[config.mk]
export PLATFORM = asap7
export DESIGN_NAME = bitmap_row_scanner_flat
export DESIGN_NICKNAME = d
export VERILOG_FILES = /design/src/rtl/bitmap_pkg.sv /design/src/rtl/bitmap_row_scanner_if.sv /design/src/rtl/row_serializer.sv /design/src/rtl/bitmap_row_scanner.sv /design/src/flat_wrapper.sv
export SDC_FILE = /design/constraint.sdc
export NUM_CORES = 1
export LEC_CHECK = 0
export ABC_CLOCK_PERIOD_IN_PS = 640
export BUFFER_PORTS_ARGS = -buffer_cell BUFx2_ASAP7_75t_R
export CORE_MARGIN = 1.5
export CORE_UTILIZATION = 36
export CORNER = WC
export DETAILED_ROUTE_END_ITERATION = 7
export PLACE_DENSITY = 0.65
export SYNTH_ARGS = -nofsm -noshare
export SYNTH_HDL_FRONTEND = slang
export SYNTH_HIERARCHICAL = 1
export SYNTH_MINIMUM_KEEP_SIZE = 0
export SYNTH_SLANG_ARGS = --single-unit
[constraint.sdc]
# times in ps, capacitances in fF
create_clock -name clk -period 640 [get_ports clk]
set_input_delay 32 -clock clk [delete_from_list [all_inputs] [get_ports clk]]
set_output_delay 32 -clock clk [all_outputs]
set_load 5 [all_outputs]
[src/rtl/bitmap_pkg.sv]
// bitmap_pkg: shared scan geometry, FSM state encoding and ROM row type.
package bitmap_pkg;
    localparam int ROWS   = 48;
    localparam int COLS   = 64;
    localparam int ADDR_W = 6;
    localparam int COL_W  = 6;
    typedef enum logic [1:0] {IDLE, FETCH, SHIFT, DONE} scan_state_t;
    typedef logic [COLS-1:0] row_t;
endpackage

[src/rtl/bitmap_row_scanner_if.sv]
// bitmap_row_scanner_if: pixel stream with valid/ready handshake and frame markers.
interface bitmap_row_scanner_if;
    import bitmap_pkg::*;
    logic              pix_valid;
    logic              pix_ready;
    logic              pix_data;
    logic [ADDR_W-1:0] pix_row;
    logic [COL_W-1:0]  pix_col;
    logic              sof;
    logic              eol;
    logic              eof;
    modport master(output pix_valid, pix_data, pix_row, pix_col, sof, eol, eof, input pix_ready);
    modport slave(input pix_valid, pix_data, pix_row, pix_col, sof, eol, eof, output pix_ready);
endinterface

[src/rtl/row_serializer.sv]
// row_serializer: loads one ROM row and shifts it out MSB-first, one pixel per transfer.
module row_serializer
    import bitmap_pkg::*;
(
    input  logic             clk,
    input  logic             rst_n,
    input  logic             clr,
    input  logic             load,
    input  logic             active,
    input  logic             ready,
    input  row_t             data,
    output logic             msb,
    output logic [COL_W-1:0] col,
    output logic             eol,
    output logic             xfer
);
    row_t shreg;
    always_comb begin
        xfer = active && ready;
        eol  = active && col == COL_W'(COLS-1);
        msb  = shreg[COLS-1];
    end
    always_ff @(posedge clk) begin
        if (!rst_n || clr) begin
            shreg <= '0;
            col   <= '0;
        end else if (load) begin
            shreg <= data;
        end else if (xfer) begin
            shreg <= {shreg[COLS-2:0], 1'b0};
            col   <= eol ? '0 : col + 1'b1;
        end
    end
endmodule

[src/rtl/bitmap_row_scanner.sv]
// bitmap_row_scanner: walks the bitmap ROM row by row and streams its pixels.
module bitmap_row_scanner
    import bitmap_pkg::*;
#(
    parameter bit INVERT = 1'b0
) (
    input  logic                 clk,
    input  logic                 rst_n,
    input  logic                 start,
    input  logic                 abort,
    output logic [ADDR_W-1:0]    rom_addr,
    input  row_t                 rom_data,
    output logic                 busy,
    output logic                 done,
    bitmap_row_scanner_if.master pix
);
    scan_state_t       state, next_state;
    logic [ADDR_W-1:0] row;
    logic [COL_W-1:0]  col;
    logic              msb, eol, xfer, last_row;
    assign last_row = row == ADDR_W'(ROWS-1);
    row_serializer u_ser (
        .clk(clk), .rst_n(rst_n), .clr(abort || state == IDLE), .load(state == FETCH),
        .active(state == SHIFT), .ready(pix.pix_ready), .data(rom_data),
        .msb(msb), .col(col), .eol(eol), .xfer(xfer)
    );
    always_ff @(posedge clk) begin
        if (!rst_n) begin
            state <= IDLE;
            row   <= '0;
        end else begin
            state <= next_state;
            if (abort || state == IDLE || state == DONE)
                row <= '0;
            else if (xfer && eol && !last_row)
                row <= row + 1'b1;
        end
    end
    // abort outranks every transition, including a start seen in IDLE
    always_comb begin
        next_state = abort           ? IDLE :
                     state == IDLE   ? (start ? FETCH : IDLE) :
                     state == FETCH  ? SHIFT :
                     state == SHIFT  ? ((xfer && eol) ? (last_row ? DONE : FETCH) : SHIFT) :
                                       IDLE;
    end
    always_comb begin
        rom_addr      = row;
        busy          = state != IDLE;
        done          = state == DONE;
        pix.pix_valid = state == SHIFT;
        pix.pix_data  = msb ^ INVERT;
        pix.pix_row   = row;
        pix.pix_col   = col;
        pix.sof       = state == SHIFT && row == '0 && col == '0;
        pix.eol       = eol;
        pix.eof       = eol && last_row;
    end
endmodule
[src/flat_wrapper.sv]
// flat-port wrapper written by rule: the top's interface ports become plain ports
module bitmap_row_scanner_flat import bitmap_pkg::*;
#(
    parameter bit INVERT = 1'b0
)
  (clk, rst_n, start, abort, rom_addr, rom_data, busy, done, pix_pix_valid, pix_pix_data, pix_pix_row, pix_pix_col, pix_sof, pix_eol, pix_eof, pix_pix_ready);
  bitmap_row_scanner_if pix_i ();
  input  logic clk;
  input  logic rst_n;
  input  logic start;
  input  logic abort;
  output logic [ADDR_W-1:0] rom_addr;
  input  row_t rom_data;
  output logic busy;
  output logic done;
  output wire logic [$bits(pix_i.pix_valid)-1:0] pix_pix_valid;
  output wire logic [$bits(pix_i.pix_data)-1:0] pix_pix_data;
  output wire logic [$bits(pix_i.pix_row)-1:0] pix_pix_row;
  output wire logic [$bits(pix_i.pix_col)-1:0] pix_pix_col;
  output wire logic [$bits(pix_i.sof)-1:0] pix_sof;
  output wire logic [$bits(pix_i.eol)-1:0] pix_eol;
  output wire logic [$bits(pix_i.eof)-1:0] pix_eof;
  input wire logic [$bits(pix_i.pix_ready)-1:0] pix_pix_ready;
  assign pix_pix_valid = pix_i.pix_valid;
  assign pix_pix_data = pix_i.pix_data;
  assign pix_pix_row = pix_i.pix_row;
  assign pix_pix_col = pix_i.pix_col;
  assign pix_sof = pix_i.sof;
  assign pix_eol = pix_i.eol;
  assign pix_eof = pix_i.eof;
  assign pix_i.pix_ready = pix_pix_ready;
  bitmap_row_scanner #(.INVERT(INVERT)) u_core (.clk(clk), .rst_n(rst_n), .start(start), .abort(abort), .rom_addr(rom_addr), .rom_data(rom_data), .busy(busy), .done(done), .pix(pix_i));
endmodule
* Yosys cells after proc, flatten, opt, wreduce, memory -nomap -nowiden *
Cells that the tools add are included.

cells by class
  add/sub/neg operators = 2
  multipliers = 0
  divide/modulo/power cells = 0
  $lt $le $gt $ge = 0
  eq/ne operators = 5
  shift-type cells = 0
  muxes and demuxes = 9
  bitwise logic cells = 2
  reduce and logical (&&, ||, !) cells = 20

operator list
  cell                                                  count
  2-to-1 mux 64 bit                                     2
  adder 6 x 1 -> 6 bit (second input constant)          2
  equality test 6 bit (second input constant)           2
  logical NOT 6 bit                                     2
  2-to-1 mux 2 bit                                      5
  logical AND 1 bit                                     7
  2-to-1 mux 6 bit                                      1
  equality test 2 bit (second input constant)           2
  nonzero test 2 bit                                    2
  OR reduction 2 bit                                    2
  logical OR 1 bit                                      3
  equality test 2 x 1 -> 1 bit (second input constant)  1
  logical NOT 1 bit                                     2
  logical NOT 2 bit                                     1
  inverter 1 bit                                        2
  AND reduction 2 bit                                   1
  2-to-1 mux 1 bit                                      1

storage, ports and cells
  register bits = 78
  latch bits = 0
  bits in writable memories = 0
  bits in read-only memories = 0
  output and inout port bits = 25
  logic and storage cells = 42
  memories kept = 0

* Logic depth before layout (Yosys ltp) *
Gate-level depths: netlist of the first run.

  word-level depth = 7
  depth in mapped cells = 12
  depth with buffers taken out = 9

* Hierarchy *
Netlist of the first run, hierarchy kept.

modules (own cells, without submodules)
  module              instances  cells an instance  area an instance (sq um)  seq. area each (sq um)
  row_serializer      1          407                56.702                    20.412
  bitmap_row_scanner  1          73                 8.413                     2.333

* Worst setup path before layout of the first run *
No wires, ideal clock.

  kind = flip-flop to flip-flop
  start = register u_core.state[0]
  end = register u_core.row[2], in the netlist u_core/pix.pix_row[2]
  data arrival time = 632.3 ps
  data required time = 632.1 ps
  setup slack = -0.2 ps
  stages on the path, launching flop included = 13
  period minus slack after synthesis = 640.2 ps
  path through = DFFHQNx1 -> INVx2 -> NOR2x2 -> BUFx3 -> BUFx2 -> INVx1 -> OR4x1 -> INVx1 -> NAND2x2 -> OR3x1 -> OR2x2 -> OA211x2 -> BUFx6f

between the ends
  cells in the longest elaborated chain, start to end = 4

ends and longest elaborated chain
  what                             line                      source
  start, declared                  bitmap_row_scanner.sv:17  scan_state_t state, next_state;
  start signal, assigned           bitmap_row_scanner.sv:32  state <= next_state;
  equality test 2 bit              n/a
  named net pix_pix_valid          flat_wrapper.sv:16        output wire logic [$bits(pix_i.pix_valid)-1:0] pix_pix_valid;
  logical AND 1 bit                row_serializer.sv:20      eol = active && col == COL_W'(COLS-1);
  named net pix_eol                flat_wrapper.sv:21        output wire logic [$bits(pix_i.eol)-1:0] pix_eol;
  logical AND 1 bit (2 in series)  bitmap_row_scanner.sv:35  else if (xfer && eol && !last_row)
  end signal, assigned             bitmap_row_scanner.sv:36  row <= row + 1'b1;
  end, declared                    bitmap_row_scanner.sv:18  logic [ADDR_W-1:0] row;

The timed path passes the listed nets, and every way through them passes these cells.
A chain may end at the register's enable or synchronous reset.

* Worst setup path after layout of the first run *
  start = register u_core.u_ser.col[0]
  end = output port pix_eof

between the ends
  cells in the longest elaborated chain, start to end = 3

ends and longest elaborated chain
  what                    line                      source
  start, declared         row_serializer.sv:13      output logic [COL_W-1:0] col,
  start signal, assigned  row_serializer.sv:31      col <= eol ? '0 : col + 1'b1;
  equality test 6 bit     row_serializer.sv:20
  logical AND 1 bit       row_serializer.sv:20
  logical AND 1 bit       bitmap_row_scanner.sv:57  pix.eof = eol && last_row;
  end, declared           flat_wrapper.sv:22        output wire logic [$bits(pix_i.eof)-1:0] pix_eof;

Every way passes these cells.

==> results.sh, run 1 <==
export IMPL_gp_congestion=0.531
export IMPL_rows=49
export IMPL_area_growth_pct=18.2
export IMPL_synth_cell_types=32
export IMPL_arrival_ps=464
export IMPL_tritoncts="done"
export IMPL_syn_area_per_cell_sq_um=0.136
export IMPL_coreArea_sq_um=177
export IMPL_cts_buffers=9
export IMPL_nNetsFinal=671
export IMPL_vias_per_cell=6.62
export IMPL_multi_input_area_sq_um=36.3
export IMPL_drc_errors=0
export IMPL_fin_hold_ws_ps=20.2
export IMPL_final_cell_mix="BUFx2 (164), DFFHQNx1 (78), AND3x1 (70)"
export IMPL_status="completed"
export IMPL_path_clk_slew_ps=33
export IMPL_end_kind="primary output"
export IMPL_critical_path_max_fanout=7
export IMPL_synth_area_leaders="DFFHQNx1 (35%), AOI211x1 (17%), OA21x2 (10%)"
export IMPL_critPathRequiredTime_ps=608
export IMPL_yosysSeqAreaShare_pct=34.9
export IMPL_final_hold_violation_count=0
export IMPL_dpl_hpwl_um=870
export IMPL_hold_path_class="in -> reg"
export IMPL_relSlewSlack_pct=25.2
export IMPL_regArea_sq_um=22.7
export IMPL_die_x_um=16.4
export IMPL_worst_setup_path_start_kind="flip-flop"
export IMPL_final_common_cell="BUFx2"
export IMPL_clockBufferDepth=2
export IMPL_rrSetupSlack_ps=149
export IMPL_vias=4657
export IMPL_crit_reg2reg_launch="u_core/u_ser/col[0]"
export IMPL_crit_start="u_core/u_ser/col[0]"
export IMPL_fin_worst_skew_ps=6.77
export IMPL_finalSetupTns_ps=0
export IMPL_ctsResizeCount=0
export IMPL_finalSetupViolations=0
export IMPL_grt_util_all_layers_pct=6.02
export IMPL_yosysWarnings=34
export IMPL_diodes=0
export IMPL_first_iter_violations=101
export IMPL_crit_type="reg -> out"
export IMPL_first_pass_iters=4
export IMPL_htree_levels=3
export IMPL_synth_top_area_share_pct=34.9
export IMPL_cts_sink_count=78
export IMPL_crit_top_cell="OR4x1"
export IMPL_ir_drop_v=0.00100
export IMPL_synth_top_cell_by_area="DFFHQNx1"
export IMPL_power_density_nw_per_um2=2730
export IMPL_wl_m2_um=523
export IMPL_syn_area_sq_um=65.1
export IMPL_fill_cells=865
export IMPL_synth_nets=549
export IMPL_yosys_register_bits=78
export IMPL_die_height_um=16.4
export IMPL_drive_above_1_share_pct=55.7
export IMPL_r2r_end="u_core/pix.pix_row[2]"
export IMPL_grt_first_pass_wirelength_um=2140
export IMPL_io_buffers=93
export IMPL_grt_pass1_vias=4792
export IMPL_clock_latency_ps=93
export IMPL_drt_antenna_violating_nets=0
export IMPL_cts_root_buffer="BUFx4"
export IMPL_rsz0062_at_grt="false"
export IMPL_io_pins=94
export IMPL_fmax_mhz=2010
export IMPL_die_area_sq_um=271
export IMPL_dp_cells=621
export IMPL_fin_crit_ps=496
export IMPL_timing_max_cap_violations=0
export IMPL_cpPeakStageDelay_ps=117
export IMPL_wl_m3_um=599
export IMPL_overflow=0
export IMPL_crit_chain="OR4x1 > OR4x1 > INVx2 > AND2x2 > BUFx2"
export IMPL_synthCells=480
export IMPL_slowest_stage="DFFHQNx1"
export IMPL_min_period_over_period_pct=77.6
export IMPL_wl_per_cell_um=1.87
export IMPL_reg2reg_depth=7
export IMPL_fin_cells=703
export IMPL_tightest_slew_ps=239
export IMPL_grt_max_degree=64
export IMPL_initial_core_util_pct=36.8
export IMPL_endpoint="pix_eof"
export IMPL_routed_wl_um=1320
export IMPL_drv_slew=0
export IMPL_wl_m4_um=124
export IMPL_leakagePower_nw=1110
## repair_timing
item,in CTS,in global routing
endpoints found under the setup margin,0,0
endpoints found under the hold margin,65,1
setup buffers,0,0
hold buffers,67,1
## worst max-delay path, delay by kind of cell, from the launching register on
family                 cells  cell delay (ps)
flip-flops                 1              117
buffers and inverters      2               67
AND/OR/NAND/NOR            3              188
## cell families after synthesis
kind of cell	Yosys count	share of synthesized area, %
buffers and inverters	80	9.38
AND/OR/NAND/NOR	175	24.4
AO/OA/AOI/OAI	146	31.0
XOR/XNOR	1	0.269
flip-flops	78	34.9
## worst min-delay path by stage
stage	startpoint	end	slack, ps	depth (start not counted)
finish	start	u_core/state[0]	20	4
detailed placement	rst_n	u_core/state[0]	71	2
global route	rom_data[0]	u_core/u_ser/shreg[0]	14	4
CTS	rom_data[61]	u_core/u_ser/shreg[61]	0.4	3
global placement	rst_n	u_core/state[0]	70	2
floorplan	rst_n	u_core/state[0]	37	1
## flip-flops by register name, indices dropped and copies added (netlist names)
register and count:
u_core/pix.pix_row 6, u_core/state 2, u_core/u_ser/shreg 64, u_core/u_ser/col 6
## area by class of cell
cell class | count | share of cell area (%)
clock buffer | 14 | 2.06
timing repair buffer | 168 | 16.2
multi-input combinational | 322 | 47.1
sequential | 78 | 29.5
inverter | 23 | 1.38
tap | 98 | 3.71
## metal layers
layer	GRT usage, %	part of all wire, %
M7	0	0
M6	0	0
M5	2.29	5.4
M4	3.15	9.4
M3	11.3	45
M2	12.9	40
## power by group
part | internal [mW] | switching, mW
sequential | 0.114 | 0.000362
combinational | 0.0133 | 0.0109
clock | 0.0346 | 0.0364
## per-stage QoR
step	setup slack (ps)	util (%)	power, mW	cell area, sq um
global placement	164	39.8	0.138	70.5
CTS	142	43.4	0.212	76.9
global route	127	43.5	0.217	77.0
detailed placement	156	39.8	0.139	70.5
finish	144	43.5	0.210	77.0
floorplan	30.5	-	0.133	65.1
## cells in the mapped netlist (all sizes together)
library cell and number:
DFFHQN 78, AND3 70, AND2 68, OA21 66, AOI211 63, BUF 57
INV 23, NOR2 8, OR3 6, AND4 5, NAND2 5, OA211 5
OR4 5, AO21 4, AND5 3, AO31 3, OR2 3, OA31 2
OAI21 2, AO22 1, NOR3 1, OR5 1, XNOR2 1
(Power assumes the default switching activity.)
==> inputs of run 2 (changes only) <==
--- a/config.mk
+++ b/config.mk
@@ -5,13 +5,13 @@
 export SDC_FILE = /design/constraint.sdc
 export NUM_CORES = 1
 export LEC_CHECK = 0
-export ABC_CLOCK_PERIOD_IN_PS = 640
+export ABC_CLOCK_PERIOD_IN_PS = 400
 export BUFFER_PORTS_ARGS = -buffer_cell BUFx2_ASAP7_75t_R
 export CORE_MARGIN = 1.5
 export CORE_UTILIZATION = 36
 export CORNER = WC
 export DETAILED_ROUTE_END_ITERATION = 7
-export PLACE_DENSITY = 0.65
+export PLACE_DENSITY = 0.67
 export SYNTH_ARGS = -nofsm -noshare
 export SYNTH_HDL_FRONTEND = slang
 export SYNTH_HIERARCHICAL = 1
==> constraint.sdc (replaced) <==
# times in ps, capacitances in fF
create_clock -name clk -period 400 [get_ports clk]
set_input_delay 20 -clock clk [delete_from_list [all_inputs] [get_ports clk]]
set_output_delay 20 -clock clk [all_outputs]
set_load 5 [all_outputs]
==> run 2 against run 1 <==
Sequential power up 60%. Largest power group unchanged. The flow now finishes with violations (setup timing). First-iteration DRC count down 22%. Sequential share of layout area down 1.4 points. Clock power up 80%. Cell count up 4.8%. Via count up 4.3%. Cell area up 4.8%. Hold slack worse by 15 ps. Critical path type is now reg -> reg. Wire length up 4.1%. Die area unchanged. Flip-flop and latch count unchanged.
==> results.sh, run 2 (same netlist as run 1, synthesis figures left out) <==
export IMPL_gp_congestion=0.535
export IMPL_end_kind="flip-flop"
export IMPL_cts_sink_count=78
export IMPL_wl_per_cell_um=1.86
export IMPL_endpoint="u_core/pix.pix_row[2]"
export IMPL_die_x_um=16.4
export IMPL_routed_wl_um=1370
export IMPL_grt_pass1_vias=4868
export IMPL_rrSetupSlack_ps=-31
export IMPL_fin_cells=737
export IMPL_io_pins=94
export IMPL_dpl_hpwl_um=947
export IMPL_largest_register="u_core/u_ser/shreg"
export IMPL_m2_usage_pct=13.8
export IMPL_hold_path_class="in -> reg"
export IMPL_busiest_layer="M2"
export IMPL_drive_above_1_share_pct=58.4
export IMPL_multi_input_area_sq_um=36.3
export IMPL_overflow=0
export IMPL_final_hold_violation_count=0
export IMPL_drv_slew=0
export IMPL_final_cell_mix="BUFx2 (176), DFFHQNx1 (78), AND3x1 (70)"
export IMPL_cts_buffers=9
export IMPL_power_density_nw_per_um2=4350
export IMPL_regArea_sq_um=22.7
export IMPL_tightest_slew_ps=181
export IMPL_placed_area_sq_um=72.7
export IMPL_crit_type="reg -> reg"
export IMPL_nNetsFinal=703
export IMPL_critical_path_max_fanout=4
export IMPL_largest_register_ffs=64
export IMPL_violations="setup timing"
export IMPL_fmax_mhz=2320
export IMPL_setup_ws_ps=-30.9
export IMPL_grt_max_degree=58
export IMPL_grt_first_pass_wirelength_um=2260
export IMPL_crit_start="u_core/u_ser/col[0]"
export IMPL_stdcell_area_sq_um=80.7
export IMPL_htree_levels=3
export IMPL_final_common_cell="BUFx2"
export IMPL_tritoncts="done"
export IMPL_grtUsagem3_pct=12.3
export IMPL_fill_cells=871
export IMPL_drt_antenna_violating_nets=0
export IMPL_first_iter_violations=79
export IMPL_initial_core_util_pct=36.8
export IMPL_clock_latency_ps=93
export IMPL_finalSetupViolations=10
export IMPL_timing_max_cap_violations=0
export IMPL_grtUsagem4_pct=2.51
export IMPL_arrival_ps=520
export IMPL_fin_worst_skew_ps=5.52
export IMPL_min_period_over_period_pct=108
export IMPL_path_clk_slew_ps=35
export IMPL_leakagePower_nw=1220
export IMPL_rows=49
export IMPL_status="finished, violations left"
export IMPL_fin_util_pct=45.6
export IMPL_die_area_sq_um=271
export IMPL_io_buffers=93
export IMPL_ir_drop_v=0.00157
export IMPL_critPathRequiredTime_ps=489
export IMPL_fin_crit_ps=431
export IMPL_grt_util_all_layers_pct=6.33
export IMPL_cts_root_buffer="BUFx4"
export IMPL_clockBufferDepth=2
export IMPL_crit_reg2reg_launch="u_core/u_ser/col[0]"
export IMPL_vias=4855
export IMPL_diodes=0
export IMPL_reg2reg_depth=8
export IMPL_area_growth_pct=24.0
export IMPL_die_height_um=16.4
export IMPL_drc_errors=0
export IMPL_coreArea_sq_um=177
export IMPL_worst_setup_path_start_kind="flip-flop"
export IMPL_min_from="start"
export IMPL_vias_per_cell=6.59
export IMPL_r2r_end="u_core/pix.pix_row[2]"
export IMPL_first_pass_iters=3
export IMPL_relSlewSlack_pct=43.5
export IMPL_rsz0062_at_grt="true"
export IMPL_dp_cells=646
[run 2: changes by cell type in the layout (fill, tap and decap cells not counted), sizes merged]
cell  delta
INV      +1
BUF     +33
[run 2: metrics by stage]
| step | hold slack [ps] | setup slack [ps] | setup TNS [ps] | power, mW |
|---|---|---|---|---|
| final | 5.66 | -30.9 | -168 | 0.351 |
| after global routing | 1.03 | -41.7 | -294 | 0.361 |
| after CTS | 1.09 | -30.4 | -171 | 0.354 |
| after detailed placement | 60.7 | -7.40 | -8.73 | 0.222 |
| after global placement | 58.5 | -3.99 | -3.99 | 0.222 |
| after floorplan | 25.9 | -162 | -905 | 0.212 |
[run 2: worst min path at each step]
| stage | to | cells after the start |
|---|---|---|
| floorplan | u_core/state[0] | 1 |
| global placement | u_core/state[0] | 2 |
| detailed placement | u_core/state[0] | 2 |
| CTS | u_core/state[0] | 4 |
| global route | u_core/u_ser/shreg[0] | 4 |
| finish | u_core/state[0] | 4 |
[run 2: power breakdown]
part	internal, mW	leakage (nW)	switching [mW]
sequential	0.182	195	0.000383
clock	0.0659	33.4	0.0617
combinational	0.0222	995	0.0182
total	0.270	1220	0.0803
[run 2: routing by layer]
metal,routed length (um),vias up
M1,-,1999
M2,544,2560
M3,642,230
M4,111,66
M5,73,0
M6,0,0
M7,0,-
[run 2: worst max-delay path, stage by stage (launching register included)]
cell,delay [ps]
DFFHQNx1,86
OR4x1,67
OR4x1,62
INVx3,19
BUFx6f,25
NAND2x2,15
OR3x1,59
OR2x2,45
OA211x2,48
[run 2: repair_timing]
item | CTS | global route
gates resized for setup | 15 | 5
hold buffers | 69 | 0
cloned | 0 | 0
hold endpoints to repair | 66 | 0
setup buffers | 5 | 1
setup endpoints to repair | 10 | 34
pin swaps | 6 | 3
[run 2: layout make-up]
| class | instances | area share, % |
|---|---|---|
| Multi-Input combinational cell | 322 | 45.0 |
| Sequential cell | 78 | 28.2 |
| Timing Repair Buffer | 200 | 19.6 |
| Tap cell | 98 | 3.54 |
| Clock buffer | 15 | 2.28 |
| Inverter | 23 | 1.37 |
| Clock inverter | 1 | 0.0903 |
==> inputs of run 3 (changes only) <==
--- a/config.mk
+++ b/config.mk
@@ -5,13 +5,15 @@
 export SDC_FILE = /design/constraint.sdc
 export NUM_CORES = 1
 export LEC_CHECK = 0
+export ABC_AREA = 1
 export ABC_CLOCK_PERIOD_IN_PS = 400
 export BUFFER_PORTS_ARGS = -buffer_cell BUFx2_ASAP7_75t_R
 export CORE_MARGIN = 1.5
-export CORE_UTILIZATION = 36
+export CORE_UTILIZATION = 50
 export CORNER = WC
+export CTS_CLUSTER_SIZE = 14
 export DETAILED_ROUTE_END_ITERATION = 7
-export PLACE_DENSITY = 0.67
+export PLACE_DENSITY = 0.85
 export SYNTH_ARGS = -nofsm -noshare
 export SYNTH_HDL_FRONTEND = slang
 export SYNTH_HIERARCHICAL = 1
==> run 3 against run 2 <==
The run still ends with setup timing unresolved. Non-clock buffer count is 41 higher. Synthesized cell count is 2.7% higher. Worst setup slack better by 21 ps. Wire length is 7.1% lower. First-iteration DRC count is 27% lower. Sequential share of layout area is 0.60 points lower. Largest cell class unchanged. Largest power group unchanged.
==> results.sh, run 3 <==
export IMPL_hold_path_class="in -> reg"
export IMPL_fin_util_pct=66.7
export IMPL_critPathRequiredTime_ps=380
export IMPL_yosysWarnings=34
export IMPL_critPathBufInv=1
export IMPL_die_x_um=14.2
export IMPL_first_iter_violations=58
export IMPL_clockBufferDepth=2
export IMPL_fin_worst_skew_ps=5.60
export IMPL_intPower_mw=0.278
export IMPL_io_buffers=93
export IMPL_relSlewSlack_pct=69.6
export IMPL_p_comb_share_pct=13.3
export IMPL_synthFlopType="DFFHQNx1"
export IMPL_synth_top_cell_by_area="DFFHQNx1"
export IMPL_final_hold_violation_count=0
export IMPL_syn_area_per_cell_sq_um=0.127
export IMPL_drc_errors=0
export IMPL_power_density_nw_per_um2=4410
export IMPL_fill_cells=575
export IMPL_tritoncts="done"
export IMPL_m2_usage_pct=16.4
export IMPL_synth_nets=562
export IMPL_final_common_cell="BUFx2"
export IMPL_cts_root_buffer="BUFx4"
export IMPL_finalSetupTns_ps=-10.4
export IMPL_grtUsagem4_pct=2.55
export IMPL_fin_hold_ws_ps=6.33
export IMPL_largest_register="u_core/u_ser/shreg"
export IMPL_crit_chain="NOR2x2 > AND2x2 > AND3x1 > BUFx3"
export IMPL_reg2reg_depth=9
export IMPL_power_switching_mw=0.0846
export IMPL_initial_core_util_pct=50.7
export IMPL_clock_latency_ps=91
export IMPL_end_kind="primary output"
export IMPL_clkPwrFrac_pct=36.6
export IMPL_wl_m2_um=484
export IMPL_finalSetupViolations=2
export IMPL_grt_max_degree=37
export IMPL_overflow=0
export IMPL_synth_area_leaders="DFFHQNx1 (36%), AOI21x1 (18%), NAND2x1 (11%)"
export IMPL_arrival_ps=390
export IMPL_setup_ws_ps=-9.97
export IMPL_share_seq_of_total_power_pct=50.1
export IMPL_drt_antenna_violating_nets=0
export IMPL_drive_above_1_share_pct=42.8
export IMPL_r2r_end="u_core/pix.pix_row[0]"
export IMPL_fmax_mhz=2440
export IMPL_drv_slew=0
export IMPL_synthCells=493
export IMPL_synth_top_area_share_pct=36.2
export IMPL_min_period_over_period_pct=102
export IMPL_area_growth_pct=31.4
export IMPL_coreArea_sq_um=124
export IMPL_crit_reg2reg_launch="u_core/u_ser/col[2]"
export IMPL_final_cell_mix="BUFx2 (216), AOI21x1 (95), INVx1 (84)"
export IMPL_busiest_layer="M2"
export IMPL_wl_m3_um=618
export IMPL_rsz0062_at_grt="true"
export IMPL_tightest_slew_ps=97.3
export IMPL_cpPeakStageDelay_ps=116
export IMPL_yosysMostFrequentCell="AOI21x1"
export IMPL_worst_setup_path_start_kind="flip-flop"
export IMPL_pre_cts_ws_ps=16.2
export IMPL_dpl_hpwl_um=882
export IMPL_stdcell_area_sq_um=82.5
export IMPL_fin_cells=797
export IMPL_cts_sink_count=78
export IMPL_leakagePower_nw=1010
export IMPL_grt_util_all_layers_pct=7.78
export IMPL_gp_congestion=0.546
export IMPL_diodes=0
export IMPL_wl_per_cell_um=1.60
export IMPL_finalPower_mw=0.363
export IMPL_largest_register_ffs=64
export IMPL_yosys_register_bits=78
export IMPL_htree_levels=3
export IMPL_wl_m4_um=101
export IMPL_first_pass_iters=2
export IMPL_critical_path_max_fanout=5
export IMPL_rows=41
export IMPL_ir_drop_v=0.00466
export IMPL_synthTopCellsByCount="AOI21x1 (95), INVx1 (86), DFFHQNx1 (78), NAND2x1 (76), AOI22x1 (42)"
export IMPL_grt_first_pass_wirelength_um=2070
export IMPL_syn_area_sq_um=62.8
export IMPL_whs_endpoint="u_core/u_ser/shreg[16]"
export IMPL_min_from="rom_data[16]"
export IMPL_swShare_pct=23.3
export IMPL_status="finished, violations left"
export IMPL_routed_wl_um=1270
export IMPL_die_area_sq_um=202
export IMPL_placed_area_sq_um=70.9
export IMPL_vias=4820
export IMPL_slowest_stage="DFFHQNx1"
export IMPL_cts_buffers=9
export IMPL_io_pins=94
export IMPL_timing_max_cap_violations=0
export IMPL_grtUsagem3_pct=15.6
export IMPL_rrSetupSlack_ps=-0.5
export IMPL_fin_crit_ps=410
export IMPL_die_height_um=14.2
export IMPL_path_clk_slew_ps=37
export IMPL_vias_per_cell=6.05
export IMPL_synth_cell_types=28
export IMPL_async_flop_share_pct=0
export IMPL_min_path_cells=5
export IMPL_nNetsFinal=780
export IMPL_yosysSeqAreaShare_pct=36.2
export IMPL_violations="setup timing"
export IMPL_dp_cells=658
export IMPL_crit_type="reg -> out"
export IMPL_grt_pass1_vias=4839
export IMPL_crit_family="simple AND/OR/NAND/NOR gates"
run 3: cell count changes after synthesis, moves of 7 or more:
cell,previous run,this run
AOI211x1,63,0
NAND2x1,3,76
BUFx3,13,1
AOI22x1,0,42
OA21x2,66,1
BUFx2,35,18
AOI21x1,0,95
INVx1,20,86
NOR2x1,7,14
AND3x1,70,3
AND2x2,67,31
run 3: timing repair:
action	CTS	global route
hold buffers	111	0
endpoints found under the hold margin	68	0
resized for setup	5	12
pin swaps	2	0
setup buffers	6	7
setup endpoints to repair	2	66
run 3: area by class of cell:
class	instances	area (sq um)	area share, %
Inverter	89	4.04	4.90
Timing Repair Buffer	241	18.8	22.8
Tap cell	82	2.39	2.90
Multi-Input combinational cell	292	32.5	39.4
Clock buffer	14	1.91	2.32
Clock inverter	1	0.0729	0.0884
Sequential cell	78	22.7	27.6
run 3: worst max path at each step:
stage | startpoint | to | slack (ps) | cells past startpoint
2_1_floorplan | u_core/state[0] | u_core/pix.pix_row[0] | -32 | 7
3_3_place_gp | u_core/u_ser/col[0] | u_core/pix.pix_row[0] | 22 | 7
3_5_place_dp | u_core/u_ser/col[0] | u_core/pix.pix_row[1] | 16 | 7
4_1_cts | u_core/u_ser/col[1] | pix_eof | -6 | 5
5_1_grt | u_core/pix.pix_row[0] | pix_eof | -23 | 4
6_report | u_core/pix.pix_row[0] | pix_eof | -10 | 4
run 3: kinds of logic (layout without fill, tap and decap cells):
| group | after synthesis | count (layout) | synth area share (%) |
|---|---|---|---|
| compound gates | 147 | 147 | 29.2 |
| buf+inv | 123 | 345 | 12.2 |
| flops | 78 | 78 | 36.2 |
| simple gates | 145 | 145 | 22.4 |
run 3: worst reg2reg max path, delay by kind of cell, from the launching register on:
kind	cells	stage delay [ps]
simple gates	5	175
flops	1	90
buf+inv	2	74
compound gates	2	59
run 3: power groups by stage:
stage	Combinational [mW]	Sequential (mW)	Clock, mW
after floorplan	0.0219	0.190	0
after global placement	0.0333	0.190	0
after detailed placement	0.0335	0.190	0
after CTS	0.0480	0.182	0.134
after global routing	0.0507	0.182	0.139
final	0.0485	0.182	0.133
run 3: per-layer routing:
layer | share of wire (%) | up-vias
M1 | - | 1999
M2 | 38 | 2553
M3 | 49 | 207
M4 | 7.9 | 61
M5 | 5.4 | 0
M6 | 0 | 0
M7 | 0 | -
